**src/rtl/arb2_rr_merge.sv**
```systemverilog
// Merges two FIFO read ports into one tagged byte stream using bursty round-robin.
// Pops are combinational; read data is captured one cycle after each pop.
module arb2_rr_merge #(
    parameter int MAIN_SIZE = 8,
    parameter int BURST     = 4,
    parameter int CNT_SIZE  = 8
) (
    input  logic                 clk,
    input  logic                 reset,
    input  logic [MAIN_SIZE-1:0] in0,
    input  logic [MAIN_SIZE-1:0] in1,
    input  logic                 empty0,
    input  logic                 empty1,
    input  logic                 full,
    output logic                 pop0,
    output logic                 pop1,
    output logic [MAIN_SIZE-1:0] out_data,
    output logic                 out_src,
    output logic                 out_valid,
    output logic [CNT_SIZE-1:0]  cnt0,
    output logic [CNT_SIZE-1:0]  cnt1,
    output logic [1:0]           state_o
);
    localparam int              BC_W    = (BURST > 1) ? $clog2(BURST) : 1;
    localparam logic [BC_W-1:0] BC_LAST = BC_W'(BURST - 1);

    typedef enum logic [1:0] {
        IDLE = 2'd0,
        S0   = 2'd1,
        S1   = 2'd2
    } state_t;

    state_t          state, state_nxt;
    logic            last, last_nxt;
    logic [BC_W-1:0] burst_cnt, burst_nxt;
    logic            yield0, yield1;
    logic            pend_vld, pend_src;

    assign pop0    = !reset && (state == S0) && !empty0 && !full;
    assign pop1    = !reset && (state == S1) && !empty1 && !full;
    assign yield0  = empty0 || (pop0 && (burst_cnt == BC_LAST));
    assign yield1  = empty1 || (pop1 && (burst_cnt == BC_LAST));
    assign state_o = state;

    always_comb begin
        state_nxt = state;
        last_nxt  = last;
        burst_nxt = burst_cnt;
        case (state)
            IDLE: begin
                if (!empty0 && !empty1) state_nxt = last ? S0 : S1;
                else if (!empty0)       state_nxt = S0;
                else if (!empty1)       state_nxt = S1;
            end
            S0: begin
                if (yield0 && !empty1) begin
                    state_nxt = S1;
                    last_nxt  = 1'b0;
                end else if (yield0 && !empty0) begin
                    burst_nxt = '0;
                end else if (empty0 && empty1) begin
                    state_nxt = IDLE;
                    last_nxt  = 1'b0;
                end else if (pop0) begin
                    burst_nxt = burst_cnt + 1'b1;
                end
            end
            S1: begin
                if (yield1 && !empty0) begin
                    state_nxt = S0;
                    last_nxt  = 1'b1;
                end else if (yield1 && !empty1) begin
                    burst_nxt = '0;
                end else if (empty0 && empty1) begin
                    state_nxt = IDLE;
                    last_nxt  = 1'b1;
                end else if (pop1) begin
                    burst_nxt = burst_cnt + 1'b1;
                end
            end
            default: state_nxt = IDLE;
        endcase
        // A new source always starts a fresh burst.
        if (state_nxt != state) burst_nxt = '0;
    end

    always_ff @(posedge clk or posedge reset) begin
        if (reset) begin
            state     <= IDLE;
            last      <= 1'b1;
            burst_cnt <= '0;
            pend_vld  <= 1'b0;
            pend_src  <= 1'b0;
            out_valid <= 1'b0;
            out_data  <= '0;
            out_src   <= 1'b0;
            cnt0      <= '0;
            cnt1      <= '0;
        end else begin
            state     <= state_nxt;
            last      <= last_nxt;
            burst_cnt <= burst_nxt;
            pend_vld  <= pop0 || pop1;
            pend_src  <= pop1;
            out_valid <= pend_vld;
            // FIFO read data is valid the cycle after the strobe.
            if (pend_vld) begin
                out_data <= pend_src ? in1 : in0;
                out_src  <= pend_src;
                if (pend_src) cnt1 <= cnt1 + 1'b1;
                else          cnt0 <= cnt0 + 1'b1;
            end
        end
    end
endmodule

```
**config.mk**
```make
export PLATFORM = asap7
export DESIGN_NAME = arb2_rr_merge
export DESIGN_NICKNAME = d
export VERILOG_FILES = /design/src/rtl/arb2_rr_merge.sv
export SDC_FILE = /design/constraint.sdc
export NUM_CORES = 1
export LEC_CHECK = 0
export BUFFER_PORTS_ARGS = -buffer_cell BUFx2_ASAP7_75t_R
export CAP_MARGIN = 10
export CORE_MARGIN = 1
export CORE_UTILIZATION = 53
export CORNER = WC
export CTS_CLUSTER_DIAMETER = 5
export DETAILED_ROUTE_END_ITERATION = 7
export GPL_TIMING_DRIVEN = 0
export PLACE_DENSITY = 0.88
export SYNTH_ARGS = -nofsm -noshare
export SYNTH_HDL_FRONTEND = slang
export SYNTH_SLANG_ARGS = --single-unit
```
**constraint.sdc**
```tcl
# times in ps, capacitances in fF
create_clock -name clk -period 445 [get_ports clk]
set_input_delay 0 -clock clk [delete_from_list [all_inputs] [get_ports clk]]
set_output_delay 0 -clock clk [all_outputs]
set_load 1 [all_outputs]
```
**asap7_excerpts/config.mk**
```make
# Excerpt of asap7/config.mk
# The design's config.mk overrides what is set with ?=.
export DONT_USE_CELLS          = *x1p*_ASAP7* *xp*_ASAP7*
export DONT_USE_CELLS          += SDF* ICG*
export IO_PLACER_H             ?= M4
export IO_PLACER_V             ?= M5
export PLACE_DENSITY ?= 0.60
export MIN_ROUTING_LAYER       ?= M2
export MIN_CLK_ROUTING_LAYER   ?= M4
export MAX_ROUTING_LAYER       ?= M7
```
**asap7_excerpts/tech.lef**
```lef
# Excerpt of asap7/lef/asap7_tech_1x_201209.lef
LAYER M1
  TYPE ROUTING ;
  DIRECTION VERTICAL ;
  PITCH 0.036 ;
  WIDTH 0.018 ;
END M1
LAYER M2
  TYPE ROUTING ;
  DIRECTION HORIZONTAL ;
  WIDTH 0.018 ;
  PITCH 0.045 0.036 ;
END M2
LAYER M3
  TYPE ROUTING ;
  DIRECTION VERTICAL ;
  PITCH 0.036 ;
  WIDTH 0.018 ;
END M3
LAYER M4
  TYPE ROUTING ;
  DIRECTION HORIZONTAL ;
  PITCH 0.048 ;
  WIDTH 0.024 ;
END M4
LAYER M5
  TYPE ROUTING ;
  DIRECTION VERTICAL ;
  PITCH 0.048 ;
  WIDTH 0.024 ;
END M5
LAYER M6
  TYPE ROUTING ;
  DIRECTION HORIZONTAL ;
  PITCH 0.064 ;
  WIDTH 0.032 ;
END M6
LAYER M7
  TYPE ROUTING ;
  DIRECTION VERTICAL ;
  PITCH 0.064 ;
  WIDTH 0.032 ;
  TYPE ROUTING ;
  DIRECTION VERTICAL ;
END M7
# Excerpt of asap7/lef/asap7sc7p5t_28_R_1x_220121a.lef
SITE asap7sc7p5t
  CLASS CORE ;
  SIZE 0.054 BY 0.270 ;
END asap7sc7p5t
```
**asap7_excerpts/setRC.tcl**
```tcl
# Excerpt of asap7/setRC.tcl
# Resistance in kohm and capacitance in fF, per um of wire. Final timing uses extracted values instead.
set_layer_rc -layer M2 -resistance 4.62311E-02 -capacitance 1.84542E-01
set_layer_rc -layer M3 -resistance 3.63251E-02 -capacitance 1.53955E-01
set_layer_rc -layer M4 -resistance 2.03083E-02 -capacitance 1.89434E-01
set_layer_rc -layer M5 -resistance 1.93005E-02 -capacitance 1.71593E-01
set_layer_rc -layer M6 -resistance 1.18619E-02 -capacitance 1.76146E-01
set_layer_rc -layer M7 -resistance 1.25311E-02 -capacitance 1.47030E-01
set_wire_rc -signal -resistance 3.23151E-02 -capacitance 1.73323E-01
set_wire_rc -clock -resistance 5.13971E-02 -capacitance 1.44549E-01
```
**asap7_excerpts/cells.lib**
```liberty
/* Parts of the Liberty data used for synthesis and timing (excerpt, values as in the source). It
   holds, for a selection of cell families, the type with the most total area after synthesis of the
   first run. Some cells of the worst setup path after layout of the first run are included. Delay
   tables are given for some arcs of that path, cut to the rows and columns near its slews and
   loads. Of an arc's conditions, only those that set its delay on the path are kept. The other
   tables are samples, cut to their first index points. Units and nominal conditions, the same in
   each file, are given once. Everything else is left out. */
/* asap7/lib/NLDM/asap7sc7p5t_INVBUF_RVT_SS_nldm_220122.lib.gz */
library (asap7sc7p5t_INVBUF_RVT_SS_nldm_211120) {
  delay_model : table_lookup;
  capacitive_load_unit (1,ff);
  leakage_power_unit : "1pW";
  time_unit : "1ps";
  voltage_unit : "1V";
  nom_temperature : 100;
  nom_voltage : 0.63;
  operating_conditions (PVT_0P63V_100C) {
    process : 1;
    temperature : 100;
    voltage : 0.63;
  }
  lu_table_template (delay_template_7x7_x1) {
    variable_1 : input_net_transition;
    variable_2 : total_output_net_capacitance;
  }
  cell (INVx1_ASAP7_75t_R) {
    area : 0.04374;
    pin (Y) {
      direction : output;
      function : "!A";
      timing () {
        related_pin : "A";
        timing_sense : negative_unate;
        timing_type : combinational;
        cell_fall (delay_template_7x7_x1) {
          index_1 ("40, 80, 160");
          index_2 ("5.76, 11.52");
          values ( \
            "45.8725, 73.6283", \
            "61.344, 89.3587", \
            "84.6722, 119.795" \
          );
        }
      }
    }
    pin (A) {
      direction : input;
      capacitance : 0.578766;
      rise_capacitance : 0.578766;
      fall_capacitance : 0.578112;
    }
  }
}
/* asap7/lib/NLDM/asap7sc7p5t_SEQ_RVT_SS_nldm_220123.lib */
library (asap7sc7p5t_SEQ_RVT_SS_nldm_220123) {
  lu_table_template (delay_template_7x7) {
    variable_1 : input_net_transition;
    variable_2 : total_output_net_capacitance;
  }
  power_lut_template (passive_power_template_7x1) {
    variable_1 : input_transition_time;
  }
  cell (DFFASRHQNx1_ASAP7_75t_R) {
    area : 0.37908;
    leakage_power () {
      value : 4004.39;
    }
    pin (QN) {
      direction : output;
      function : "IQN";
      timing () {
        related_pin : "CLK";
        timing_sense : non_unate;
        timing_type : rising_edge;
        cell_rise (delay_template_7x7) {
          index_1 ("40, 80");
          index_2 ("1.44, 2.88, 5.76");
          values ( \
            "96.0466, 109.524, 131.846", \
            "106.946, 120.426, 142.748" \
          );
        }
      }
    }
    pin (CLK) {
      direction : input;
      capacitance : 0.433982;
      rise_capacitance : 0.433982;
      fall_capacitance : 0.433396;
      internal_power () {
        when : "(!D * !RESETN * !SETN * !QN)";
        rise_power (passive_power_template_7x1) {
          index_1 ("5, 10, 20");
          values ( \
            "0.212268, 0.210696, 0.208206" \
          );
        }
      }
    }
    pin (D) {
      direction : input;
      capacitance : 0.527811;
      rise_capacitance : 0.527811;
      fall_capacitance : 0.521693;
    }
    pin (RESETN) {
      direction : input;
      capacitance : 0.704025;
      rise_capacitance : 0.704025;
      fall_capacitance : 0.701066;
    }
    pin (SETN) {
      direction : input;
      capacitance : 1.02641;
      rise_capacitance : 1.02641;
      fall_capacitance : 1.0259;
    }
    ff (IQN,IQNN) {
      clear : "!SETN";
      clocked_on : "CLK";
      next_state : "!D";
      preset : "!RESETN";
    }
  }
}
/* asap7/lib/NLDM/asap7sc7p5t_SIMPLE_RVT_SS_nldm_211120.lib.gz */
library (asap7sc7p5t_SIMPLE_RVT_SS_nldm_211120) {
  lu_table_template (delay_template_7x7_x1) {
    variable_1 : input_net_transition;
    variable_2 : total_output_net_capacitance;
  }
  cell (AND2x2_ASAP7_75t_R) {
    area : 0.08748;
    leakage_power () {
      value : 2258.46;
    }
    pin (Y) {
      direction : output;
      function : "(A * B)";
    }
    pin (A) {
      direction : input;
      capacitance : 0.447496;
      rise_capacitance : 0.447496;
      fall_capacitance : 0.437154;
    }
    pin (B) {
      direction : input;
      capacitance : 0.490388;
      rise_capacitance : 0.489888;
      fall_capacitance : 0.490388;
    }
  }
  cell (OR3x1_ASAP7_75t_R) {
    area : 0.08748;
    pin (Y) {
      direction : output;
      function : "(A) + (B) + (C)";
      timing () {
        related_pin : "C";
        timing_sense : positive_unate;
        timing_type : combinational;
        cell_fall (delay_template_7x7_x1) {
          index_1 ("40, 80, 160");
          index_2 ("1.44, 2.88");
          values ( \
            "55.4759, 64.4735", \
            "61.5917, 70.8082", \
            "70.0792, 79.7669" \
          );
        }
      }
    }
    pin (A) {
      direction : input;
      capacitance : 0.549179;
      rise_capacitance : 0.549179;
      fall_capacitance : 0.548439;
    }
    pin (B) {
      direction : input;
      capacitance : 0.510903;
      rise_capacitance : 0.504309;
      fall_capacitance : 0.510903;
    }
    pin (C) {
      direction : input;
      capacitance : 0.511424;
      rise_capacitance : 0.50249;
      fall_capacitance : 0.511424;
    }
  }
  cell (OR4x2_ASAP7_75t_R) {
    area : 0.11664;
    pin (Y) {
      direction : output;
      function : "(A) + (B) + (C) + (D)";
      timing () {
        related_pin : "D";
        timing_sense : positive_unate;
        timing_type : combinational;
        cell_fall (delay_template_7x7_x1) {
          index_1 ("40, 80, 160");
          index_2 ("1.44, 2.88, 5.76");
          values ( \
            "76.6052, 83.9316, 95.3649", \
            "82.3761, 89.707, 101.082", \
            "90.5438, 98.1968, 110.003" \
          );
        }
      }
    }
    pin (A) {
      direction : input;
      capacitance : 0.552405;
      rise_capacitance : 0.552405;
      fall_capacitance : 0.549539;
    }
    pin (B) {
      direction : input;
      capacitance : 0.507768;
      rise_capacitance : 0.502004;
      fall_capacitance : 0.507768;
    }
    pin (C) {
      direction : input;
      capacitance : 0.505396;
      rise_capacitance : 0.498599;
      fall_capacitance : 0.505396;
    }
    pin (D) {
      direction : input;
      capacitance : 0.523285;
      rise_capacitance : 0.51394;
      fall_capacitance : 0.523285;
    }
  }
  cell (XNOR2x2_ASAP7_75t_R) {
    area : 0.16038;
    leakage_power () {
      value : 3279.96;
    }
    pin (Y) {
      direction : output;
      function : "(A * B) + (!A * !B)";
      timing () {
        related_pin : "B";
        timing_sense : negative_unate;
        timing_type : combinational;
        when : "!A";
        cell_rise (delay_template_7x7_x1) {
          index_1 ("5, 10, 20, 40");
          index_2 ("1.44, 2.88, 5.76");
          values ( \
            "42.586, 47.8199, 57.4526", \
            "43.8185, 49.056, 58.6787", \
            "46.7809, 52.0103, 61.6559", \
            "52.4053, 57.6436, 67.4198" \
          );
        }
      }
    }
    pin (A) {
      direction : input;
      capacitance : 0.902191;
      rise_capacitance : 0.901377;
      fall_capacitance : 0.902191;
    }
    pin (B) {
      direction : input;
      capacitance : 0.858791;
      rise_capacitance : 0.858791;
      fall_capacitance : 0.773648;
    }
  }
}
```
### After elaboration in Yosys (flattened, before gate mapping)

Index checks and enable logic that the tools add are counted.
W data, S select, Z words.

| cells by class | value |
|---|---|
| bitwise gates (word level) | 1 |
| equal/unequal tests | 14 |
| muxes and demuxes | 28 |
| reductions and logical operators | 28 |
| $add $sub $neg | 3 |

Operators by type and width:

| operator | count |
|---|---|
| $mux W2 | 18 |
| $add A8 B1 Y8 const B | 2 |
| $logic_and A1 B1 Y1 | 14 |
| $ne A4 B2 Y1 const B | 3 |
| $mux W8 | 1 |
| $reduce_and A7 Y1 | 1 |
| $mux W1 | 6 |
| $ne A3 B1 Y1 const B | 2 |
| $ne A3 B2 Y1 const B | 2 |
| $ne A3 B3 Y1 const B | 2 |
| $pmux W2 S3 | 1 |
| $reduce_and A5 Y1 | 1 |
| $eq A2 B2 Y1 const B | 2 |
| $logic_not A1 Y1 | 4 |
| $ne A4 B3 Y1 const B | 1 |
| $pmux W2 S2 | 1 |
| $reduce_and A2 Y1 | 2 |
| $logic_or A1 B1 Y1 | 3 |
| $reduce_bool A3 Y1 | 1 |
| $add A2 B1 Y2 const B | 1 |
| $eq A2 B1 Y1 const B | 1 |
| $logic_not A2 Y1 | 1 |
| $ne A2 B2 Y1 | 1 |
| $pmux W1 S2 | 1 |
| 2 further kinds | 2 |

| storage, ports and cells | value |
|---|---|
| register bits after elaboration | 33 |
| input port bits | 21 |
| output and inout port bits | 30 |
| word-level logic and storage cells | 84 |

### Depth between registers and ports, before layout

Gate-level depths: netlist of the first run.

| depth | value |
|---|---|
| depth in word-level cells | 13 |
| mapped depth | 6 |
| mapped depth without buffers | 5 |

### Worst setup path before layout of the first run

No wires, ideal clock.

| timing | value |
|---|---|
| path type | register -> register |
| start | reg pend_src |
| end | reg cnt0[5] |
| slack | 47.0 ps |
| stages on the path, launching flop included | 6 |
| library setup time | 34.2 ps |
| required time | 410.8 ps |
| path buffers | 0 |
| data arrival time | 363.9 ps |
| clock period less this slack | 398.0 ps |
| cells stage by stage | DFFASRHQNx1 INVx1 OR4x2 OR3x1 OR2x4 XNOR2x2 |

| between the ends | value |
|---|---|
| longest elaborated chain between the ends | 2 |

Ends and longest elaborated chain:

| item | line | text |
|---|---|---|
| start, declared | 37 | `logic pend_vld, pend_src;` |
| start signal, assigned | 104 | `pend_src <= pop1;` |
| $not A1 Y1 (no line) | -- |  |
| $reduce_and A2 Y1 (no line) | -- |  |
| end signal, assigned | 111 | `else cnt0 <= cnt0 + 1'b1;` |
| end, declared | 20 | `output logic [CNT_SIZE-1:0] cnt0,` |

Every way passes these cells.
A chain may end at the register's enable or synchronous reset.

### Worst setup path after layout of the first run

Ends and elaborated chain as after synthesis.

### Use of the excerpt's cells after synthesis of the first run

Cells by type:

| library cell | count | area of all instances (sq um) |
|---|---|---|
| DFFASRHQNx1 | 33 | 12.510 |
| AND2x2 | 22 | 1.925 |
| XNOR2x2 | 12 | 1.925 |
| INVx1 | 33 | 1.443 |
| OR3x1 | 8 | 0.700 |
| OR4x2 | 1 | 0.117 |
| other types (18) | 66 | 6.284 |
| all cells | 175 | 24.903 |

### Slew, load and delay along the final worst setup path of the first run

Loads are pin plus wire capacitance. Wire resistance can move a delay away from a plain table lookup.

| start of the path | value |
|---|---|
| path type | register -> register |
| clock arrival at the launching flip-flop | 72.9 ps |

Arc by arc:

| library cell | arc | edges | wire delay to the input (ps) | slew at the input (ps) | fanout | load capacitance (fF) | arc delay (ps) |
|---|---|---|---|---|---|---|---|
| DFFASRHQNx1 | CLK -> QN | rise -> rise | 0.0 | 44.5 | 3 | 1.74 | 100.1 |
| INVx1 | A -> Y | rise -> fall | 0.1 | 46.1 | 10 | 7.44 | 55.9 |
| OR4x2 | D -> Y | fall -> fall | 0.3 | 84.2 | 4 | 3.48 | 92.3 |
| OR3x1 | C -> Y | fall -> fall | 0.7 | 40.0 | 3 | 1.97 | 58.8 |
| OR2x4 | B -> Y | fall -> fall | 0.1 | 32.9 | 1 | 0.92 | 53.2 |
| XNOR2x2 | B -> Y | fall -> rise | 0.1 | 19.6 | 1 | 0.72 | 44.1 |

| at the end point | value |
|---|---|
| data arrival time | 478.5 ps |
| required time | 494.5 ps |
| slack | 16.0 ps |

==> results.ini, run 1 <==
[power_and_ir_drop]
finalPower_mw = 0.2224
p_leak_nw = 364.9
ir_drop_mv = 2.203
p_per_area_nw_per_um2 = 6499

[synth]
syn_area_um2 = 24.90
synth_area_leaders = DFFASRHQNx1, AND2x2, XNOR2x2, AO21x1, INVx1
synthCells = 175
synth_seq_cells = 33
synth-async-reset-ratio_pct = 100.0
yosysTopAreaCell = DFFASRHQNx1
syn_area_per_cell_um2 = 0.1423
synth_top_area_share_pct = 50.23
synth_flop_cell = DFFASRHQNx1
synth_seq_area_share_pct = 50.23
ys_warn_count = 1
synth_cell_types = 24
synth_common_cells = DFFASRHQNx1, INVx1, AND2x2

[grt]
grt.overflow.total = 0
grt_pass1_vias = 1854
grt_usage_pct = 8.018
grt_first_pass_wirelength_um = 799
grt_max_degree = 21

[sta]
final.setup.tns_ps = 0
hold_viol_final = 0
rsz0062_at_grt = false
fmax_ghz = 2.331
setup_viol = 0
skew_ps = 8.031
maxSlewViolCount = 0
timing.hold.ws_ps = 4.311
period_share_pct = 96.41
relSlewSlack_pct = 56.57
post-route-min-period_ps = 429.0
layout_setup_ws_ps = 16.00
worst_slew_pin_slew_ps = 139.0

[cells_and_area]
stdcell_count = 343
syn2layout_area_growth_pct = 37.41
fin_nets = 313
final_util_pct = 74.51
drive_gt1_share_pct = 47.10
fillers = 238
antenna_cells = 0
design_area_um2 = 34.22

[critical_path]
path_cells = INVx1 > OR4x2 > OR3x1 > OR2x4 > XNOR2x2
cpMaxStageDelayCell = DFFASRHQNx1
cp-end-kind = register
cp.arrival_ps = 479
crit_buf_inv = 1
crit_fanout = 10
cp-start-kind = register
crit_type = register to register
cpPeakStageDelay_ps = 100
crit_family = simple AND/OR/NAND/NOR gates
required_ps = 495

[clock_tree]
clockBufferDepth = 2
path_clk_slew_ps = 49
clk_latency_ps = 75
cts_made_buffers = 5
htree_levels = 2
cts_resized = 0
cts_tree = built
cts_sinks = 33
cts_root_buffer = BUFx2

[placement]
pre_cts_slack_ps = 20.26
numPortBuffers = 50
dp_hpwl_um = 354.4
place_area_um2 = 31.57
gp_congestion = 0.5349
dp.cells = 308

[route]
dr.pass1.iters = 2
routed_wl_um = 479
via_count = 1941
drt_iter0_drc = 16
vias_per_cell = 5.659
drc_errors = 0
wl_per_cell_um = 1.397
ant_nets = 0

[floorplan]
initial_core_util_pct = 54.22
row_count = 25
die_x_um = 8.854
boundaryPins = 51
die-area_um2 = 78.39
fp.dieH_um = 8.854
core_um2 = 45.93

[run]
cap_viol_max_count = 0

[status]
outcome = complete, no violations

[worst_hold_path]
hold_path_class = input pin to register

flip-flops by register name (all words and copies together), names as in the netlist:
register,flops
burst_cnt,2
cnt0,8
cnt1,8
last,1
out_data,8
out_src,1
out_valid,1
pend_src,1
pend_vld,1
state_o,2
area by class of cell:
| type | count | area, um2 | area share, % |
|---|---|---|---|
| plain buffers | 5 | 0.3645 | 1.065 |
| clock buffers | 7 | 0.6124 | 1.790 |
| clock inverters | 1 | 0.07290 | 0.2130 |
| inverters | 35 | 1.575 | 4.602 |
| multi-input cells | 101 | 10.42 | 30.46 |
| flip-flops and latches | 33 | 12.51 | 36.56 |
| well taps | 50 | 1.458 | 4.261 |
| tie cells | 33 | 1.443 | 4.218 |
| repair buffers | 78 | 5.759 | 16.83 |
final timing paths:
check,slack (ps),cells after the start,from,endpoint
worst min-delay path,4,4,empty0,state_o[1]
worst min register to register,82,1,out_src,out_src
max in group asynchronous,328,5,reset,cnt1[6]
worst max-delay path,16,5,pend_src,cnt0[5]
worst max register to register,16,5,pend_src,cnt0[5]
min in group asynchronous,6,4,reset,burst_cnt[0]
worst register-to-register path: cells and delay by family (launching register included):
family        cells  stage delay [ps]
simple gates      3              205
flops             1              100
buf+inv           1               56
xor+xnor          1               44
power breakdown:
part / internal, mW / total [mW] / switching, mW
registers: 0.0760 / 0.0857 / 0.00957
clock network: 0.0173 / 0.0398 / 0.0225
logic: 0.0525 / 0.0969 / 0.0440
total: 0.146 / 0.222 / 0.0761
routing by layer:
layer / vias to the layer above / global-route usage [%] / wire [um]
M4: 27 / 3.514 / 53
M3: 128 / 16.41 / 240
M7: - / 0 / 0
M2: 1035 / 15.98 / 162
M1: 751 / - / -
M6: 0 / 0 / 0
M5: 0 / 3.237 / 23
kinds of logic (layout without fill, tap and decap cells):
| logic type | count (synthesis) | after routing | share of synthesized area [%] |
|---|---|---|---|
| AND/OR/NAND/NOR | 58 | 58 | 21.19 |
| buffers and inverters | 40 | 126 | 7.728 |
| flip-flops | 33 | 33 | 50.23 |
| AO/OA/AOI/OAI | 30 | 30 | 12.24 |
| XOR/XNOR | 13 | 13 | 8.431 |
| other | 1 | 33 | 0.1756 |
cells in the final DEF, fill, tap and decap left out, drive strengths merged:
master      n
AND2       22
AND3        7
AND4        2
AO21       19
AO31        1
AOI21       1
BUF        90
DFFASRHQN  33
INV        36
NAND2       2
NOR2        7
OA21        1
OA211       3
OAI21       5
OR2         3
OR3         8
OR4         6
OR5         1
TIEHI      33
XNOR2      13
timing repair:
item | 4_1_cts | 5_1_grt
hold endpoints to repair | 30 | 2
setup buffers | 0 | 0
hold buffers | 24 | 3
Note: power is estimated with default switching activity, not from simulation.
==> run 2, diff against run 1 <==
--- a/config.mk
+++ b/config.mk
@@ -13,7 +13,7 @@
 export CTS_CLUSTER_DIAMETER = 5
 export DETAILED_ROUTE_END_ITERATION = 7
 export GPL_TIMING_DRIVEN = 0
-export PLACE_DENSITY = 0.88
+export PLACE_DENSITY = 0.85
 export SYNTH_ARGS = -nofsm -noshare
 export SYNTH_HDL_FRONTEND = slang
 export SYNTH_SLANG_ARGS = --single-unit
==> run 2 against run 1 <==
Against the previous run:
- first-iteration DRC count rose by 140%
- setup slack improved by 5.6 ps
- power rose by 0.52%
- die area did not move
- sequential cell count did not move
- clock power rose by 2%
- non-clock buffer count rose by 6
- routed wire length fell by 0.63%
- sequential share of layout area fell by 0.57 points
- hold slack improved by 1.3 ps
- critical path depth did not move
- largest cell class unchanged
==> results.ini, run 2 (synthesis gave the netlist of run 1 again) <==
[cells_and_area]
fillers = 235
fin_nets = 319
drive_gt1_share_pct = 48.16
regArea_um2 = 12.51
reg_top3 = cnt0 x8, cnt1 x8, out_data x8
antenna_cells = 0
final_util_pct = 75.68
final_common_cell = BUFx2
syn2layout_area_growth_pct = 39.58
final_cell_mix = BUFx2, DFFASRHQNx1, TIEHIx1
multiInputGateArea_um2 = 10.42

[sta]
relSlewSlack_pct = 65.31
setup_viol = 0
fmax_ghz = 2.362
rsz0062_at_grt = false
worst_slew_pin_slew_ps = 111.0
period_share_pct = 95.15
final.setup.tns_ps = 0
hold_viol_final = 0
skew_ps = 6.947
timing.hold.ws_ps = 5.570
post-route-min-period_ps = 423.4
maxSlewViolCount = 0

[critical_path]
crit_family = simple AND/OR/NAND/NOR gates
cp-start-kind = register
crit_buf_inv = 1
required_ps = 502
crit_type = register to register
path_cells = INVx1 > OR4x2 > OR3x1 > OR2x4 > XNOR2x2
cpPeakStageDelay_ps = 101
cp.arrival_ps = 480
cpMaxStageDelayCell = DFFASRHQNx1
cp-end-kind = register
crit_fanout = 10

[status]
outcome = complete, no violations

[grt]
grt_pass1_vias = 1876
grt_first_pass_wirelength_um = 802
grt.overflow.total = 0
grt_usage_pct = 8.107
grt_max_degree = 18

[floorplan]
row_count = 25
fp.dieH_um = 8.854
die-area_um2 = 78.39
core_um2 = 45.93
boundaryPins = 51
die_x_um = 8.854
initial_core_util_pct = 54.22

[clock_tree]
clk_latency_ps = 77
cts_sinks = 33
cts_root_buffer = BUFx2
path_clk_slew_ps = 50
cts_tree = built
cts_setup_buffers = 0
cts_resized = 0
htree_levels = 2
cts_made_buffers = 5
clockBufferDepth = 2

[power_and_ir_drop]
ir_drop_mv = 1.787
p_leak_nw = 373.1
power_frac_seq_pct = 38.3
clockPowerShare_pct = 18.1
switching_share_pct = 34.56
p_sw_mw = 0.07726
p_per_area_nw_per_um2 = 6431
pwr-share-comb_pct = 43.6
power.internal_mw = 0.1459

[route]
ant_nets = 0
maxUsedRoutingLayer = M5
wl_m4_um = 52
dr.pass1.iters = 4
drc_errors = 0
routed_wl_um = 476
via_count = 1919
wl_per_cell_um = 1.364
wl_m3_um = 238
vias_per_cell = 5.499
wl_m2_um = 159
drt_iter0_drc = 38

[placement]
gp_congestion = 0.5053
numPortBuffers = 50
dp_hpwl_um = 334.1

[run]
cap_viol_max_count = 0

[worst_hold_path]
hold_path_class = input pin to asynchronous set/reset pin

-- run 2: stage by stage --
step	cells	instance area [um2]	setup slack [ps]	power [mW]
2_1_floorplan	207	26.30	46.96	0.1528
3_3_place_gp	307	31.41	24.74	0.1786
3_5_place_dp	308	31.65	25.16	0.1801
4_1_cts	349	34.76	22.44	0.2244
5_1_grt	349	34.76	13.16	0.2325
6_report	349	34.76	21.60	0.2235
-- run 2: what timing repair did --
| item | CTS | global route |
|---|---|---|
| hold buffers | 33 | 0 |
| setup endpoints to repair | 0 | 0 |
| endpoints found under the hold margin | 28 | 0 |
-- run 2: layout make-up --
cell class | count | area share [%]
well taps | 50 | 4.195
clock buffers | 6 | 1.552
flip-flops and latches | 33 | 35.99
tie cells | 33 | 4.153
clock inverters | 2 | 0.4614
repair buffers | 84 | 18.08
plain buffers | 5 | 1.049
multi-input cells | 101 | 29.99
inverters | 35 | 4.530
-- run 2: worst reg2reg max path: stages (launching register included) --
cell	delay (ps)
DFFASRHQNx1	101
INVx1	54
OR4x2	92
OR3x1	59
OR2x4	53
XNOR2x2	44
-- run 2: worst paths after layout --
check | start | end | slack, ps | depth (start not counted)
max in group asynchronous | reset | cnt1[6] | 378 | 5
min in group clk | empty1 | state_o[1] | 10 | 5
max | pend_src | cnt0[5] | 22 | 5
min | reset | last | 6 | 5
max reg2reg | pend_src | cnt0[5] | 22 | 5
min reg2reg | out_src | out_src | 83 | 1
-- run 2: per-layer routing --
metal,vias up,global-route usage [%]
M7,-,0
M6,0,0
M5,0,3.181
M4,28,3.408
M3,122,16.69
M2,1006,16.22
M1,763,-
-- run 2: power groups by stage --
stage               logic [mW]  registers (mW)  clock network (mW)
floorplan               0.0668          0.0860                   0
global placement        0.0913          0.0873                   0
detailed placement      0.0925          0.0876                   0
CTS                     0.0976          0.0858              0.0410
global route             0.102          0.0868              0.0434
finish                  0.0974          0.0857              0.0404
==> run 3, diff against run 2 <==
==> constraint.sdc (replaced) <==
# times in ps, capacitances in fF
create_clock -name clk -period 410 [get_ports clk]
set_input_delay 0 -clock clk [delete_from_list [all_inputs] [get_ports clk]]
set_output_delay 0 -clock clk [all_outputs]
set_load 1 [all_outputs]
==> run 3 against run 2 <==
Against the previous run:
- clock skew fell by 0.18 ps
- power increased by 9.2%
- sequential cell count is the same
- clock power increased by 8.2%
- die area is the same
- maximum frequency is 5.2% higher
- non-clock buffer count grew 11
- routed wire length grew 2.3%
- setup slack worse by 14 ps
- critical endpoint is now cnt1[7]
==> results.ini, run 3 (synthesis gave the netlist of run 1 again) <==
[status]
outcome = complete, no violations

[route]
drc_errors = 0
routed_wl_um = 487
wl_per_cell_um = 1.353
dr.pass1.iters = 3
wl_m4_um = 57
drt_iter0_drc = 30
ant_nets = 0
vias_per_cell = 5.494
wl_m2_um = 158
wl_m3_um = 245
maxUsedRoutingLayer = M5
via_count = 1978

[grt]
grt_pass1_vias = 1882
grt_first_pass_wirelength_um = 805
grt.overflow.total = 0
grt_usage_pct = 8.144
grt_max_degree = 18

[floorplan]
boundaryPins = 51
core_um2 = 45.93
die-area_um2 = 78.39
row_count = 25
fp.dieH_um = 8.854
die_x_um = 8.854
initial_core_util_pct = 54.22

[sta]
hold_viol_final = 0
fmax_ghz = 2.485
period_share_pct = 98.15
post-route-min-period_ps = 402.4
setup_viol = 0
worst_slew_pin_slew_ps = 107.7
maxSlewViolCount = 0
relSlewSlack_pct = 66.34
final.setup.tns_ps = 0
skew_ps = 6.770

[critical_path]
crit_family = simple AND/OR/NAND/NOR gates
worst_path_most_repeated_cell = OR3x1
crit_fanout = 4
required_ps = 459
crit_type = register to register
cp-end-kind = register
cp.arrival_ps = 452
cpPeakStageDelay_ps = 119
cpMaxStageDelayCell = DFFASRHQNx1
cp-start-kind = register
crit_buf_inv = 0
path_cells = OR3x1 > OR3x1 > OR3x1 > OR3x1 > XNOR2x1

[placement]
place_area_um2 = 31.65
dp_hpwl_um = 334.1
numPortBuffers = 50
gp_congestion = 0.5053
dp.cells = 308

[power_and_ir_drop]
finalPower_mw = 0.2441
ir_drop_mv = 2.016
power.internal_mw = 0.1595
switching_share_pct = 34.49
p_leak_nw = 393.6
p_sw_mw = 0.08419
clockPowerShare_pct = 17.9
power_frac_seq_pct = 38.1
pwr-share-comb_pct = 44.0
p_per_area_nw_per_um2 = 6856

[clock_tree]
cts_root_buffer = BUFx2
path_clk_slew_ps = 49
htree_levels = 2
clk_latency_ps = 77
cts_made_buffers = 5
cts_sinks = 33
clockBufferDepth = 2
cts_tree = built

[cells_and_area]
syn2layout_area_growth_pct = 42.97
fillers = 228
design_area_um2 = 35.60
final_cell_mix = BUFx2, DFFASRHQNx1, TIEHIx1
stdcell_count = 360
antenna_cells = 0
reg_top3 = cnt0 x8, cnt1 x8, out_data x8
final_util_pct = 77.52
drive_gt1_share_pct = 50.32
fin_nets = 330
final_common_cell = BUFx2

[worst_hold_path]
hold_path_class = input pin to asynchronous set/reset pin

[run]
cap_viol_max_count = 0

[run 3: changes by cell type in the layout (fill, tap and decap cells not counted), sizes merged]
| cell | previous run | this run |
|---|---|---|
| BUF | 95 | 106 |
[run 3: metrics by stage]
stage | hold WS (ps) | setup WS (ps)
finish | 6.796 | 7.604
global route | 5.628 | -0.01460
CTS | 4.280 | 1.713
detailed placement | 40.70 | -9.845
global placement | 56.64 | -10.26
floorplan | 11.46 | 11.96
[run 3: path summary, 6_finish.rpt]
check                         start         end  slack [ps]  depth (start not counted)
min in group clk             empty1  state_o[1]          10                          5
max reg2reg                pend_src     cnt1[7]           8                          5
max in group asynchronous     reset     cnt1[6]         343                          5
min                           reset        last           7                          5
min reg2reg                 out_src     out_src          83                          1
max                        pend_src     cnt1[7]           8                          5
[run 3: tightest hold or removal path, cell delays in order]
cell and delay, ps:
BUFx2 23, BUFx2 28, BUFx2 31, INVx2 13, BUFx12 37
[run 3: final cells by class]
| type | instances | area [um2] | area share, % |
|---|---|---|---|
| Sequential cell | 33 | 12.51 | 35.13 |
| Multi-Input combinational cell | 101 | 10.42 | 29.28 |
| Timing Repair Buffer | 95 | 7.100 | 19.94 |
| Inverter | 35 | 1.604 | 4.504 |
| Tap cell | 50 | 1.458 | 4.095 |
| Tie cell | 33 | 1.443 | 4.054 |
| Clock buffer | 6 | 0.5395 | 1.515 |
| Buffer | 5 | 0.3645 | 1.024 |
| Clock inverter | 2 | 0.1604 | 0.4504 |
[run 3: routing by layer]
layer | up-vias | track usage (%)
M1 | 785 | -
M2 | 1032 | 16.12
M3 | 131 | 16.86
M4 | 30 | 3.514
M5 | 0 | 3.181
M6 | 0 | 0
M7 | - | 0
[run 3: what timing repair did]
item,in CTS,in global routing
hold buffers,33,0
gates resized for setup,1,1
setup endpoints to repair,4,4
setup buffers,1,10
pin swaps,1,2
gates cloned,0,0
hold endpoints to repair,28,0
[run 3: power groups by stage]
| stage | logic (mW) | clock network (mW) | registers, mW |
|---|---|---|---|
| detailed placement | 0.100 | 0 | 0.0950 |
| CTS | 0.106 | 0.0445 | 0.0931 |
| global placement | 0.0991 | 0 | 0.0947 |
| finish | 0.107 | 0.0437 | 0.0930 |
| floorplan | 0.0725 | 0 | 0.0933 |
| global route | 0.113 | 0.0471 | 0.0942 |
